--- src/rtl/alu_pkg.sv ---
// ---------------------------------------------------------------------------
// alu_pkg
//
// Shared definitions for the ALU output stage:
//   - default data/opcode widths
//   - opcode encodings
//   - flags_t     : architectural Z/V/N flag word
//   - alu_entry_t : one ALU result as it travels to memory/writeback
// ---------------------------------------------------------------------------
package alu_pkg;

    localparam int ALU_DW    = 16;
    localparam int ALU_OPW   = 4;
    localparam int SAT_CNT_W = 16;

    localparam logic [ALU_OPW-1:0] OP_ADD    = 4'b0000;
    localparam logic [ALU_OPW-1:0] OP_SUB    = 4'b0001;
    localparam logic [ALU_OPW-1:0] OP_XOR    = 4'b0010;
    localparam logic [ALU_OPW-1:0] OP_RED    = 4'b0011;
    localparam logic [ALU_OPW-1:0] OP_SLL    = 4'b0100;
    localparam logic [ALU_OPW-1:0] OP_SRA    = 4'b0101;
    localparam logic [ALU_OPW-1:0] OP_ROR    = 4'b0110;
    localparam logic [ALU_OPW-1:0] OP_PADDSB = 4'b0111;

    typedef struct packed {
        logic z;
        logic v;
        logic n;
    } flags_t;

    typedef struct packed {
        logic [ALU_OPW-1:0] opcode;
        logic [ALU_DW-1:0]  result;
        logic               wr_en;
    } alu_entry_t;

    // Saturating increment: sticks at all-ones instead of wrapping.
    function automatic logic [SAT_CNT_W-1:0] sat_inc(input logic [SAT_CNT_W-1:0] cnt);
        return (cnt == '1) ? cnt : cnt + 1'b1;
    endfunction

endpackage

--- src/rtl/alu_skid_buf.sv ---
// ---------------------------------------------------------------------------
// alu_skid_buf
//
// Generic 2-entry valid/ready skid buffer (head + skid register) with flush.
// in_ready comes straight from a flop (= ~skid_valid), so there is no
// combinational path from out_ready to in_ready.
//
// Parameters:
//   T          payload type (defaults to alu_entry_t)
// Ports:
//   clk, rst_n            clock, asynchronous active-low reset
//   flush                 drop both entries and refuse the current input
//   in_valid/in_ready     upstream handshake
//   in_data               upstream payload
//   accept                in_valid & in_ready & ~flush (for side effects)
//   out_valid/out_ready   downstream handshake
//   out_data              head payload, stable while stalled
// ---------------------------------------------------------------------------
module alu_skid_buf
    import alu_pkg::*;
#(
    parameter type T = alu_entry_t
) (
    input  logic clk,
    input  logic rst_n,
    input  logic flush,
    input  logic in_valid,
    output logic in_ready,
    input  T     in_data,
    output logic accept,
    output logic out_valid,
    input  logic out_ready,
    output T     out_data
);

    logic head_valid;
    logic skid_valid;
    logic in_ready_q;
    T     head_q;
    T     skid_q;

    logic head_valid_d;
    logic skid_valid_d;
    logic load_head_from_in;
    logic load_head_from_skid;
    logic load_skid;
    logic pop;

    assign accept = in_valid & in_ready_q & ~flush;
    assign pop    = head_valid & out_ready;

    always_comb begin
        // NOTE: every signal gets a default first so no path leaves it unassigned (no latches).
        head_valid_d        = head_valid;
        skid_valid_d        = skid_valid;
        load_head_from_in   = 1'b0;
        load_head_from_skid = 1'b0;
        load_skid           = 1'b0;

        if (flush || (skid_valid && !head_valid)) begin
            // Flush, or recovery from the unreachable skid-without-head state.
            head_valid_d = 1'b0;
            skid_valid_d = 1'b0;
        end else if (pop && skid_valid) begin
            // in_ready is low whenever skid is valid, so no accept can coincide.
            load_head_from_skid = 1'b1;
            head_valid_d        = 1'b1;
            skid_valid_d        = 1'b0;
        end else if (accept && (!head_valid || pop)) begin
            load_head_from_in = 1'b1;
            head_valid_d      = 1'b1;
        end else if (accept) begin
            load_skid    = 1'b1;
            skid_valid_d = 1'b1;
        end else if (pop) begin
            head_valid_d = 1'b0;
        end
    end

    // NOTE: sequential state uses non-blocking assignments so all flops update together.
    always_ff @(posedge clk or negedge rst_n) begin
        if (!rst_n) begin
            head_valid <= 1'b0;
            skid_valid <= 1'b0;
            in_ready_q <= 1'b1;
        end else begin
            head_valid <= head_valid_d;
            skid_valid <= skid_valid_d;
            in_ready_q <= ~skid_valid_d;
        end
    end

    // NOTE: payload registers are reset too because the head fields are visible outputs that must read 0 after reset.
    always_ff @(posedge clk or negedge rst_n) begin
        if (!rst_n) begin
            head_q <= '0;
            skid_q <= '0;
        end else begin
            if (load_head_from_skid) begin
                head_q <= skid_q;
            end else if (load_head_from_in) begin
                head_q <= in_data;
            end
            if (load_skid) begin
                skid_q <= in_data;
            end
        end
    end

    assign in_ready  = in_ready_q;
    assign out_valid = head_valid;
    assign out_data  = head_q;

endmodule

--- src/rtl/alu_flag_stage.sv ---
// ---------------------------------------------------------------------------
// alu_flag_stage
//
// Registered output stage behind the ALU. Forwards each ALU result to the
// memory/writeback pipeline through a 2-entry skid buffer and owns the
// architectural Z/V/N flag register, updated on every accepted instruction.
//
// Optional feature: define ALU_SAT_CNT_EN to add the sat_cnt port, a
// saturating count of accepted PADDSB instructions that reported a lane
// saturation.
//
// Parameters: DW (result width), OPW (opcode width)
// Ports:
//   clk, rst_n                      clock, asynchronous active-low reset
//   flush                           drop buffered entries and current input
//   in_valid/in_ready               ALU-side handshake (in_ready registered)
//   in_opcode/in_result/in_ovfl     ALU result, opcode, adder overflow
//   in_psa_err/in_wr_en             PADDSB saturation, register write enable
//   out_valid/out_ready             writeback-side handshake
//   out_opcode/out_result/out_wr_en head entry
//   flag_z/flag_v/flag_n            architectural flags
//   sat_cnt                         PADDSB saturation count (ALU_SAT_CNT_EN)
// ---------------------------------------------------------------------------
module alu_flag_stage
    import alu_pkg::*;
#(
    parameter int DW  = ALU_DW,
    parameter int OPW = ALU_OPW
) (
    input  logic           clk,
    input  logic           rst_n,
    input  logic           flush,
    input  logic           in_valid,
    output logic           in_ready,
    input  logic [OPW-1:0] in_opcode,
    input  logic [DW-1:0]  in_result,
    input  logic           in_ovfl,
    input  logic           in_psa_err,
    input  logic           in_wr_en,
    output logic           out_valid,
    input  logic           out_ready,
    output logic [OPW-1:0] out_opcode,
    output logic [DW-1:0]  out_result,
    output logic           out_wr_en,
    output logic           flag_z,
    output logic           flag_v,
    output logic           flag_n
`ifdef ALU_SAT_CNT_EN
    ,
    output logic [SAT_CNT_W-1:0] sat_cnt
`endif
);

    // Same layout as alu_entry_t, but sized by this instance's parameters.
    typedef struct packed {
        logic [OPW-1:0] opcode;
        logic [DW-1:0]  result;
        logic           wr_en;
    } entry_t;

    entry_t in_entry;
    entry_t head_entry;
    logic   accept;

    assign in_entry = '{opcode: in_opcode, result: in_result, wr_en: in_wr_en};

    alu_skid_buf #(
        .T (entry_t)
    ) u_skid_buf (
        .clk       (clk),
        .rst_n     (rst_n),
        .flush     (flush),
        .in_valid  (in_valid),
        .in_ready  (in_ready),
        .in_data   (in_entry),
        .accept    (accept),
        .out_valid (out_valid),
        .out_ready (out_ready),
        .out_data  (head_entry)
    );

    assign out_opcode = head_entry.opcode;
    assign out_result = head_entry.result;
    assign out_wr_en  = head_entry.wr_en;

    // ------------------------------------------------------------------
    // Flags: only accepted instructions update them; flush never restores.
    // ------------------------------------------------------------------
    flags_t flags_q;
    flags_t flags_d;
    logic   result_zero;

    assign result_zero = (in_result == '0);

    always_comb begin
        flags_d = flags_q;
        if (accept) begin
            unique case (in_opcode)
                OPW'(OP_ADD), OPW'(OP_SUB): begin
                    flags_d.z = result_zero;
                    flags_d.v = in_ovfl;
                    flags_d.n = in_result[DW-1];
                end
                OPW'(OP_XOR), OPW'(OP_SLL), OPW'(OP_SRA), OPW'(OP_ROR): begin
                    flags_d.z = result_zero;
                end
                default: begin
                    // RED, PADDSB and unassigned opcodes leave flags alone.
                end
            endcase
        end
    end

    always_ff @(posedge clk or negedge rst_n) begin
        if (!rst_n) begin
            flags_q <= '0;
        end else begin
            flags_q <= flags_d;
        end
    end

    assign flag_z = flags_q.z;
    assign flag_v = flags_q.v;
    assign flag_n = flags_q.n;

`ifdef ALU_SAT_CNT_EN
    // ------------------------------------------------------------------
    // PADDSB saturation event counter; cleared by reset only.
    // ------------------------------------------------------------------
    logic [SAT_CNT_W-1:0] sat_cnt_q;

    always_ff @(posedge clk or negedge rst_n) begin
        if (!rst_n) begin
            sat_cnt_q <= '0;
        end else if (accept && in_psa_err && (in_opcode == OPW'(OP_PADDSB))) begin
            sat_cnt_q <= sat_inc(sat_cnt_q);
        end
    end

    assign sat_cnt = sat_cnt_q;
`endif

endmodule

--- config.mk ---
export PLATFORM = ihp-sg13g2
export DESIGN_NAME = alu_flag_stage
export DESIGN_NICKNAME = d
export VERILOG_FILES = /design/src/rtl/alu_pkg.sv /design/src/rtl/alu_skid_buf.sv /design/src/rtl/alu_flag_stage.sv
export SDC_FILE = /design/constraint.sdc
export NUM_CORES = 1
export LEC_CHECK = 0
export ABC_AREA = 1
export BUFFER_PORTS_ARGS = -buffer_cell sg13g2_buf_2
export CAP_MARGIN = 10
export CORE_MARGIN = 25
export CORE_UTILIZATION = 58
export CTS_BUF_LIST = sg13g2_buf_4 sg13g2_buf_8
export DETAILED_ROUTE_END_ITERATION = 8
export MAX_ROUTING_LAYER = Metal4
export PLACE_DENSITY = 0.87
export SYNTH_ARGS = -nofsm -noshare
export SYNTH_HDL_FRONTEND = slang
export SYNTH_SLANG_ARGS = --single-unit
export TNS_END_PERCENT = 20
--- constraint.sdc ---
create_clock -name clk -period 1.7 [get_ports clk]
set_clock_uncertainty 0.2 [all_clocks]
set_input_delay 0.34 -clock clk [delete_from_list [all_inputs] [get_ports clk]]
set_output_delay 0.34 -clock clk [all_outputs]
set_load 0.02 [all_outputs]
==> results of run 1 <==
worst max path at each step:
stage	from	to	slack, ns
after global placement	out_ready	u_skid_buf.out_data[16]	0.18
after CTS	u_skid_buf.out_valid	u_skid_buf.out_data[16]	0.31
after detailed placement	out_ready	u_skid_buf.out_data[16]	0.15
after floorplan	out_ready	u_skid_buf.out_data[18]	0.47
after global routing	u_skid_buf.out_valid	u_skid_buf.out_data[16]	0.21
final	u_skid_buf.out_valid	u_skid_buf.out_data[16]	0.32
routing by layer:
layer   track usage, %  vias up  routed length [um]
Metal1               -      994                   -
Metal4               0        0                 168
Metal3            9.63       25                3430
Metal5               -        -                   0
Metal2            14.7      806                4160
sequential cells by signal, summed over array words and instances, names as in the netlist:
signal,cells
flag_z,1
u_skid_buf.out_data,21
u_skid_buf.out_valid,1
flag_n,1
u_skid_buf.in_ready,1
u_skid_buf.skid_q,21
flag_v,1
u_skid_buf.skid_valid,1
metrics by stage:
step           cells  cell area (um^2)
5_1_grt          333              4900
6_report         333              4900
3_3_place_gp     324              4770
2_1_floorplan    261              4280
3_5_place_dp     324              4770
4_1_cts          333              4900
cell families (layout without fill, tap and decap cells):
| family | after synthesis | count (layout) | synth area share (%) |
|---|---|---|---|
| and+or+nand+nor | 164 | 164 | 29.8 |
| DFF | 48 | 48 | 54.9 |
| muxes | 18 | 18 | 7.62 |
| buffers and inverters | 22 | 94 | 5.68 |
| AOI/OAI and AO/OA | 9 | 9 | 2.03 |
cell type report:
| class | count | area [um^2] |
|---|---|---|
| timing repair buffer | 74 | 666 |
| inverter | 11 | 59.9 |
| fill | 356 | 2210 |
| clock buffer | 9 | 131 |
| sequential | 48 | 2350 |
| multi-input combinational | 191 | 1690 |
placed cells by master (no fill, tap or decap):
| cell type | count |
|---|---|
| nand2_1 | 130 |
| buf_2 | 58 |
| dfrbpq_1 | 48 |
| mux2_1 | 18 |
| nand2_2 | 17 |
| buf_1 | 14 |
| inv_1 | 11 |
| nor2_1 | 11 |
| buf_4 | 10 |
| o21ai_1 | 5 |
| a21oi_1 | 3 |
| nand3_1 | 2 |
| nand4_1 | 2 |
| nor3_2 | 1 |
| a21oi_2 | 1 |
| nor2_2 | 1 |
| buf_8 | 1 |
worst min-delay path: stages:
cell and delay [ns]:
buf_2 0.06, nand2_1 0.03, nand2_1 0.04
where the power goes:
part / switching (W) / internal [W]
clock: 0.000232 / 0.000195
combinational: 0.000199 / 0.000175
sequential: 0.0000836 / 0.00183
==> results.md, run 1 <==
- Global-route wire length before repair: ~12 mm
- Routability congestion estimate: just over 0.6
- TAP cells: 0
- Row cnt: 22
- Reg2reg end: u_skid_buf.out_data[16]
- Cell Area, Synth: around 4300 um^2
- Pre-CTS setup slack: ~0.15 ns
- Count leader, synth: nand2_1
- Worst reg2reg path depth: 7
- Hold_ws: approximately 0.084 ns
- Crit path DAT: 1.28 ns
- Cell mode on critical path: nand2_1
- Status: finished clean
- Hold Crit Depth: 3
- Main flop type after synthesis: dfrbpq_1
- HP Start: in_ovfl
- Global-route usage over all layers: 8.26%
- Max-fanout violation count: 0
- # hold bufs at CTS: 0
- Crit path max fanout: 7
- Postcts setup bufs: 0
- Worst min path class: in -> reg
- Worst R2R Start: u_skid_buf.out_valid
- Total grt overflow: 0
- Slowest stage delay, CP: 0.24 ns
- Maxcap violations: 0
- CTS root buf: buf_4
- Max-slew violations: 0
- Final core occ: just under 70%
- Top delay family on crit path: simple AND/OR/NAND/NOR gates
- Syn_nets: between 200 and 300
- CTS sink cnt: 48
- Terminating pin of the worst hold path: flag_v
- Critical path depth in cells: 7
- Yosys top cell area share: a little over half
- Final Hold Fails: 0
- RSZ-0062 raised after global routing: no
- Mean Syn Cell Area: 16.4 um^2
- Worst VDD drop: between 0.003 and 0.004 V
- Vias in the first global route: 1921
- Power Density: about 560 nW/um^2
- ANT nets after route: 0
- Yosys warnings: 1
- PortBufs: 52
- CTS tree: built
- Num ports: 54
- Detailed Routing Iterations Pass 1: 4
- Period utilization: around 80%
- CTS clk-pin slew, worst paths: 0.05 ns
- R2R Setup Slk: about 0.32 ns
- Area growth from synthesis to layout: 14.3%
- Cell taking the most area after synthesis: dfrbpq_1
- Crit path kind: reg -> reg
- Core area: between 7000 and 8000 um^2
- Cell breakdown of the critical path: nand3_1, nor2_2, buf_1, nand2_1, nand2_1, nand2_1, nand2_1
- DIE AREA: 18500 um^2
- Pleak: ~170 nW
- Final total power: 0.00272 W
- Synthesized flop and latch total: 48
- Critical path launch point type: flop
- CTS max path bufs: 2
- Post-CTS Resized: 0
- Worst path bufs/invs: 1
- Worst-Margin Slew: 0.410 ns
- Library cells used by synthesis: 17
- Initial Utilization: between 60% and 70%
- Die width: about 140 um
- Post-route setup TNS: 0 ns
- Crit end category: flop
- Hpwl dp: 6.23 mm
- Antenna violations before repair: 0
- Routed via count divided by cell count: 5.48
- Mapped Cells: between 200 and 300
- Worst skew pair latency: 0.22 ns
- Fin nets: roughly 360
- Slowest library cell on the worst path: buf_1
- Final setup margin: about 0.32 ns
- Final setup vio count: 0
- H-tree Lvls: 3
- # diodes: 0
- DRC viols: 0
- Starting DRT DRC Count: between 100 and 150
- Required time of the critical path: about 1.6 ns
- Chip Height: around 140 um
- Most instantiated cells after synthesis: nand2_1 (130), dfrbpq_1 (48), mux2_1 (18)
- Fmax: between 700 and 800 MHz
- Routed vias: roughly 1800
- Avg WL per Cell: between 20 and 25 um
- CTS Buf Count: 9
- Rel. slew slack: a little over four fifths
- Share of layout cells above drive strength 1: 26.7%
- Fin crit period: 1.38 ns
- Largest net degree at the start of global routing: 9
- Overall routed net length: 7.76 mm
- Synth area leaders: dfrbpq_1 (55%), nand2_1 (22%), mux2_1 (7.6%), nand2_2 (4.3%), buf_8 (2.2%)
- Sequential fraction of the synthesis area: 54.9%
No activity file was read; power rests on OpenSTA's default activity.
==> inputs of run 2 (changes only) <==
- CORE_UTILIZATION: 58 -> 56
- PLACE_DENSITY: 0.87 -> 0.84
- clock period: 1.7 -> 1.3 ns (I/O delays scaled with it)
==> results.md, run 2 (synthesis results as in run 1) <==
- Status: finished clean
- PortBufs: 52
- Flop pwr share: a little over two thirds
- Largest net degree at the start of global routing: 9
- Slowest stage delay, CP: roughly 0.21 ns
- Fin crit period: roughly 1.2 ns
- Final setup margin: 0.110 ns
- Global-route usage over all layers: 8.27%
- Metal4 wire len: 142 um
- Detailed Routing Iterations Pass 1: 4
- Max-slew violations: 0
- Worst min path class: in -> reg
- Share of layout cells above drive strength 1: between 20% and 30%
- Crit path DAT: roughly 1.1 ns
- CTS clk-pin slew, worst paths: around 0.05 ns
- Antenna violations before repair: 0
- Hpwl dp: 6.47 mm
- Switching share of power: 18.8%
- ANT nets after route: 0
- Logic gate share of total power: about 14%
- CTS sink cnt: 48
- Die width: around 140 um
- Power Density: 705 nW/um^2
- DRC viols: 0
- Total area of multi-input combinational cells: roughly 1700 um^2
- CTS tree: built
- Worst VDD drop: between 0.005 and 0.006 V
- CTS max path bufs: 2
- Fmax: roughly 840 MHz
- Avg WL per Cell: 23.6 um
- Cell mode on critical path: nand2_1
- Pre-CTS setup slack: -0.0240 ns
- Required time of the critical path: around 1.2 ns
- Inst Count DP: approximately 330
- Max-fanout violation count: 0
- Most frequent cells in the layout: nand2_1 (130), buf_2 (60), dfrbpq_1 (47)
- Routed via count divided by cell count: between 5 and 6
- Row cnt: 22
- Cell-internal power: 0.00290 W
- CTS root buf: buf_4
- Postcts setup bufs: 0
- Critical path launch point type: flop
- Period utilization: between 90% and 100%
- RSZ-0062 raised after global routing: no
- Final Hold Fails: 0
- Starting DRT DRC Count: between 150 and 200
- Vias in the first global route: a little over 2000
- Crit path max fanout: 6
- Fin nets: approximately 370
- Maxcap violations: 0
- Routability congestion estimate: between 0.5 and 0.6
- TAP cells: 0
- Commonest non-fill, non-tap cell in the layout: nand2_1
- Area growth from synthesis to layout: 18.3%
- R2R Setup Slk: between 0.1 and 0.15 ns
- H-tree Lvls: 3
- Worst-Margin Slew: between 0.15 and 0.2 ns
- Sequential cell area: 2350 um^2
- Post-route setup TNS: 0 ns
- Rel. slew slack: between 90% and 100%
- Initial Utilization: just under 60%
- Net Sw Power: approximately 0.00067 W
- CTS Buf Count: 9
- Chip Height: 137 um
- Crit path kind: reg -> reg
- Clock power frac: ~16%
- Final setup vio count: 0
- Final std cells w/o fill: 344
- Slowest library cell on the worst path: dfrbpq_2
- Core area: between 7000 and 8000 um^2
- Worst skew pair latency: approximately 0.23 ns
- Global-route wire length before repair: roughly 13 mm
- Routed vias: ~1900
- Metal3 Wirelength: around 3.6 mm
- DRT Metal2 WL: around 4.4 mm
- # fillers: roughly 340
- Crit end category: flop
- Total grt overflow: 0
- DIE AREA: ~19000 um^2
- Hold_ws: around 0.028 ns
- Num ports: 54
- Cell breakdown of the critical path: nand3_1, buf_1, nand2_1, nand2_2, buf_2, nand2_1, nand2_1
- Pleak: about 170 nW
- # diodes: 0
- Overall routed net length: a little over 8 mm
run 2: cell count changes in the layout (fill, tap and decap cells not counted), sizes merged:
| cell | change |
|---|---|
| dlygate4sd3 | +1 |
| buf | +10 |
run 2: worst paths after layout:
| path | endpoint | depth (start not counted) | start |
|---|---|---|---|
| max in group asynchronous | u_skid_buf.out_data[2] | 3 | rst_n |
| min reg2reg | u_skid_buf.out_data[9] | 2 | u_skid_buf.out_data[9] |
| max reg2reg | u_skid_buf.out_data[6] | 7 | u_skid_buf.out_valid |
| min | flag_n | 3 | in_result[15] |
| min in group asynchronous | u_skid_buf.out_data[15] | 2 | rst_n |
| max | u_skid_buf.out_data[6] | 7 | u_skid_buf.out_valid |
run 2: per-stage QoR:
stage | instance area (um^2) | utilization, % | total power, W
2_1_floorplan | 4280 | - | 0.00279
3_3_place_gp | 4920 | 68.0 | 0.00302
3_5_place_dp | 4920 | 68.0 | 0.00305
4_1_cts | 5060 | 70.1 | 0.00360
5_1_grt | 5070 | 70.1 | 0.00372
6_report | 5070 | 70.1 | 0.00357
run 2: cell type report:
type / count / area share (%)
clock buffer: 9 / 2.58
inverter: 11 / 1.18
sequential: 48 / 46.5
multi-input combinational: 191 / 33.3
timing repair buffer: 85 / 16.4
run 2: timing repair:
item                                    CTS  global route
hold buffers                              1             0
endpoints found under the setup margin    0             7
endpoints found under the hold margin     1             0
gates resized for setup                   0             2
run 2: worst max-delay path: cells and delay by family (launching register included):
kind | cells | cell delay, ns
AND/OR/NAND/NOR | 5 | 0.41
buffers and inverters | 2 | 0.26
flip-flops | 1 | 0.21
run 2: power by group through the flow:
stage / Sequential [W] / Combinational (W) / Clock [W]
after floorplan: 0.00259 / 0.000200 / 0
after global placement: 0.00252 / 0.000499 / 0
after detailed placement: 0.00253 / 0.000513 / 0
after CTS: 0.00251 / 0.000519 / 0.000572
after global routing: 0.00253 / 0.000565 / 0.000622
final: 0.00251 / 0.000505 / 0.000555
run 2: metal layers:
metal	global-route usage [%]	vias to the layer above	share of wire, %
Metal1	-	1016	-
Metal2	14.8	815	54
Metal3	9.44	36	44
Metal4	0.188	0	1.7
Metal5	-	-	0
==> inputs of run 3 (changes only) <==
- PLACE_DENSITY: 0.84 -> unset
- PLACE_DENSITY_LB_ADDON: unset -> 0.12
==> results.md, run 3 (synthesis results as in run 1) <==
- Final setup margin: between 0.08 and 0.09 ns
- Initial Utilization: 59.3%
- Vias in the first global route: ~1900
- H-tree Lvls: 3
- Total grt overflow: 0
- Chip Height: between 100 and 150 um
- Worst-Margin Slew: between 0.2 and 0.25 ns
- Fin crit period: around 1.2 ns
- CTS max path bufs: 2
- # fillers: approximately 380
- CTS sink cnt: 48
- Metal4 wire len: 30 um
- Detailed Routing Iterations Pass 1: 4
- Status: finished clean
- Post-route setup TNS: 0 ns
- Overall routed net length: between 7 and 8 mm
- Required time of the critical path: between 1 and 1.5 ns
- Max-fanout violation count: 0
- DRT Metal2 WL: between 4 and 5 mm
- Num ports: between 50 and 60
- Avg WL per Cell: 22.6 um
- TAP cells: 0
- Commonest non-fill, non-tap cell in the layout: nand2_1
- Slowest stage delay, CP: approximately 0.22 ns
- Worst VDD drop: around 0.015 V
- Worst min path class: in -> reg
- Routed vias: between 1500 and 2000
- Worst path bufs/invs: 2
- Hold_ws: 0.0209 ns
- Core area: approximately 7200 um^2
- Maxcap violations: 0
- Starting DRT DRC Count: 74
- Routability congestion estimate: roughly 0.58
- Fmax: just over 800 MHz
- Final core occ: between 60 and 70%
- Global-route usage over all layers: between 7 and 8%
- Metal3 Wirelength: approximately 3.4 mm
- Largest net degree at the start of global routing: 9
- Hpwl dp: ~6.1 mm
- Most frequent cells in the layout: nand2_1 (130), buf_2 (59), dfrbpq_1 (48)
- DRC viols: 0
- Postcts setup bufs: 0
- Slowest library cell on the worst path: dfrbpq_1
- Post-CTS Resized: 0
- Top delay family on crit path: simple AND/OR/NAND/NOR gates
- Max-slew violations: 0
- Final std cells w/o fill: between 300 and 400
- # diodes: 0
- CTS root buf: buf_4
- Global-route wire length before repair: between 10 and 15 mm
- Fin nets: around 370
- Top layer in use: Metal4
- # hold bufs at CTS: 1
- RSZ-0062 raised after global routing: no
- Routed via count divided by cell count: around 5.3
- ANT nets after route: 0
- Pre-CTS setup slack: -0.0304 ns
- DIE AREA: around 19000 um^2
- Area growth from synthesis to layout: 17.6%
- Antenna violations before repair: 0
- Crit path max fanout: 8
- Inst Count DP: ~330
- Power Density: around 710 nW/um^2
- Rel. slew slack: between 90% and 100%
- Cell mode on critical path: nand2_1
- Final setup vio count: 0
- Critical path launch point type: flop
- Period utilization: a little over 90%
- Final Hold Fails: 0
- CTS clk-pin slew, worst paths: about 0.05 ns
- Row cnt: 22
- Pleak: ~160 nW
- Worst skew pair latency: around 0.23 ns
- CTS tree: built
- Cell breakdown of the critical path: nand3_1, buf_1, nand2_1, nand2_2, buf_8, nand2_1, nand2_1
- Share of layout cells above drive strength 1: roughly 29%
- Crit path DAT: approximately 1.1 ns
- Crit end category: flop
- CTS Buf Count: 9
- PortBufs: 52
- Die width: between 100 and 150 um
- Crit path kind: reg -> reg
==> run 3: area by class of cell <==
cell class | instances | area, um^2 | share of cell area, %
multi-input cells | 191 | 1690 | 33.5
repair buffers | 80 | 807 | 16.0
clock buffers | 9 | 131 | 2.59
inverters | 11 | 59.9 | 1.19
flip-flops and latches | 48 | 2350 | 46.7
==> run 3: final timing paths <==
| kind | startpoint | to | slack, ns | cells after the start |
|---|---|---|---|---|
| setup / recovery | u_skid_buf.out_valid | u_skid_buf.out_data[7] | 0.09 | 7 |
| hold / removal | in_result[15] | flag_n | 0.02 | 3 |
| setup reg to reg | u_skid_buf.out_valid | u_skid_buf.out_data[7] | 0.09 | 7 |
| hold reg to reg | u_skid_buf.out_data[3] | u_skid_buf.out_data[3] | 0.09 | 2 |
| max in group asynchronous | rst_n | u_skid_buf.skid_q[7] | 0.52 | 2 |
| min in group asynchronous | rst_n | u_skid_buf.out_data[12] | 0.08 | 1 |
==> run 3: worst min-delay path: stages <==
cell	delay [ns]
buf_2	0.07
nand2_1	0.04
nand2_1	0.04
==> run 3: power by group <==
part           switching, W  total, W  internal (W)
logic              0.000257  0.000499      0.000242
registers          0.000105   0.00250       0.00240
clock network      0.000301  0.000555      0.000254
total              0.000663   0.00356       0.00290
==> run 3: per-layer routing <==
layer | vias up | track usage [%]
Metal1 | 1006 | -
Metal2 | 782 | 14.6
Metal3 | 6 | 8.91
Metal4 | 0 | 0
Metal5 | - | -
==> run 3: per-stage QoR <==
stage          cell area, um^2  power, W
6_report                  5040   0.00356
5_1_grt                   5040   0.00371
4_1_cts                   5040   0.00359
3_5_place_dp              4890   0.00304
3_3_place_gp              4890   0.00302
2_1_floorplan             4280   0.00279
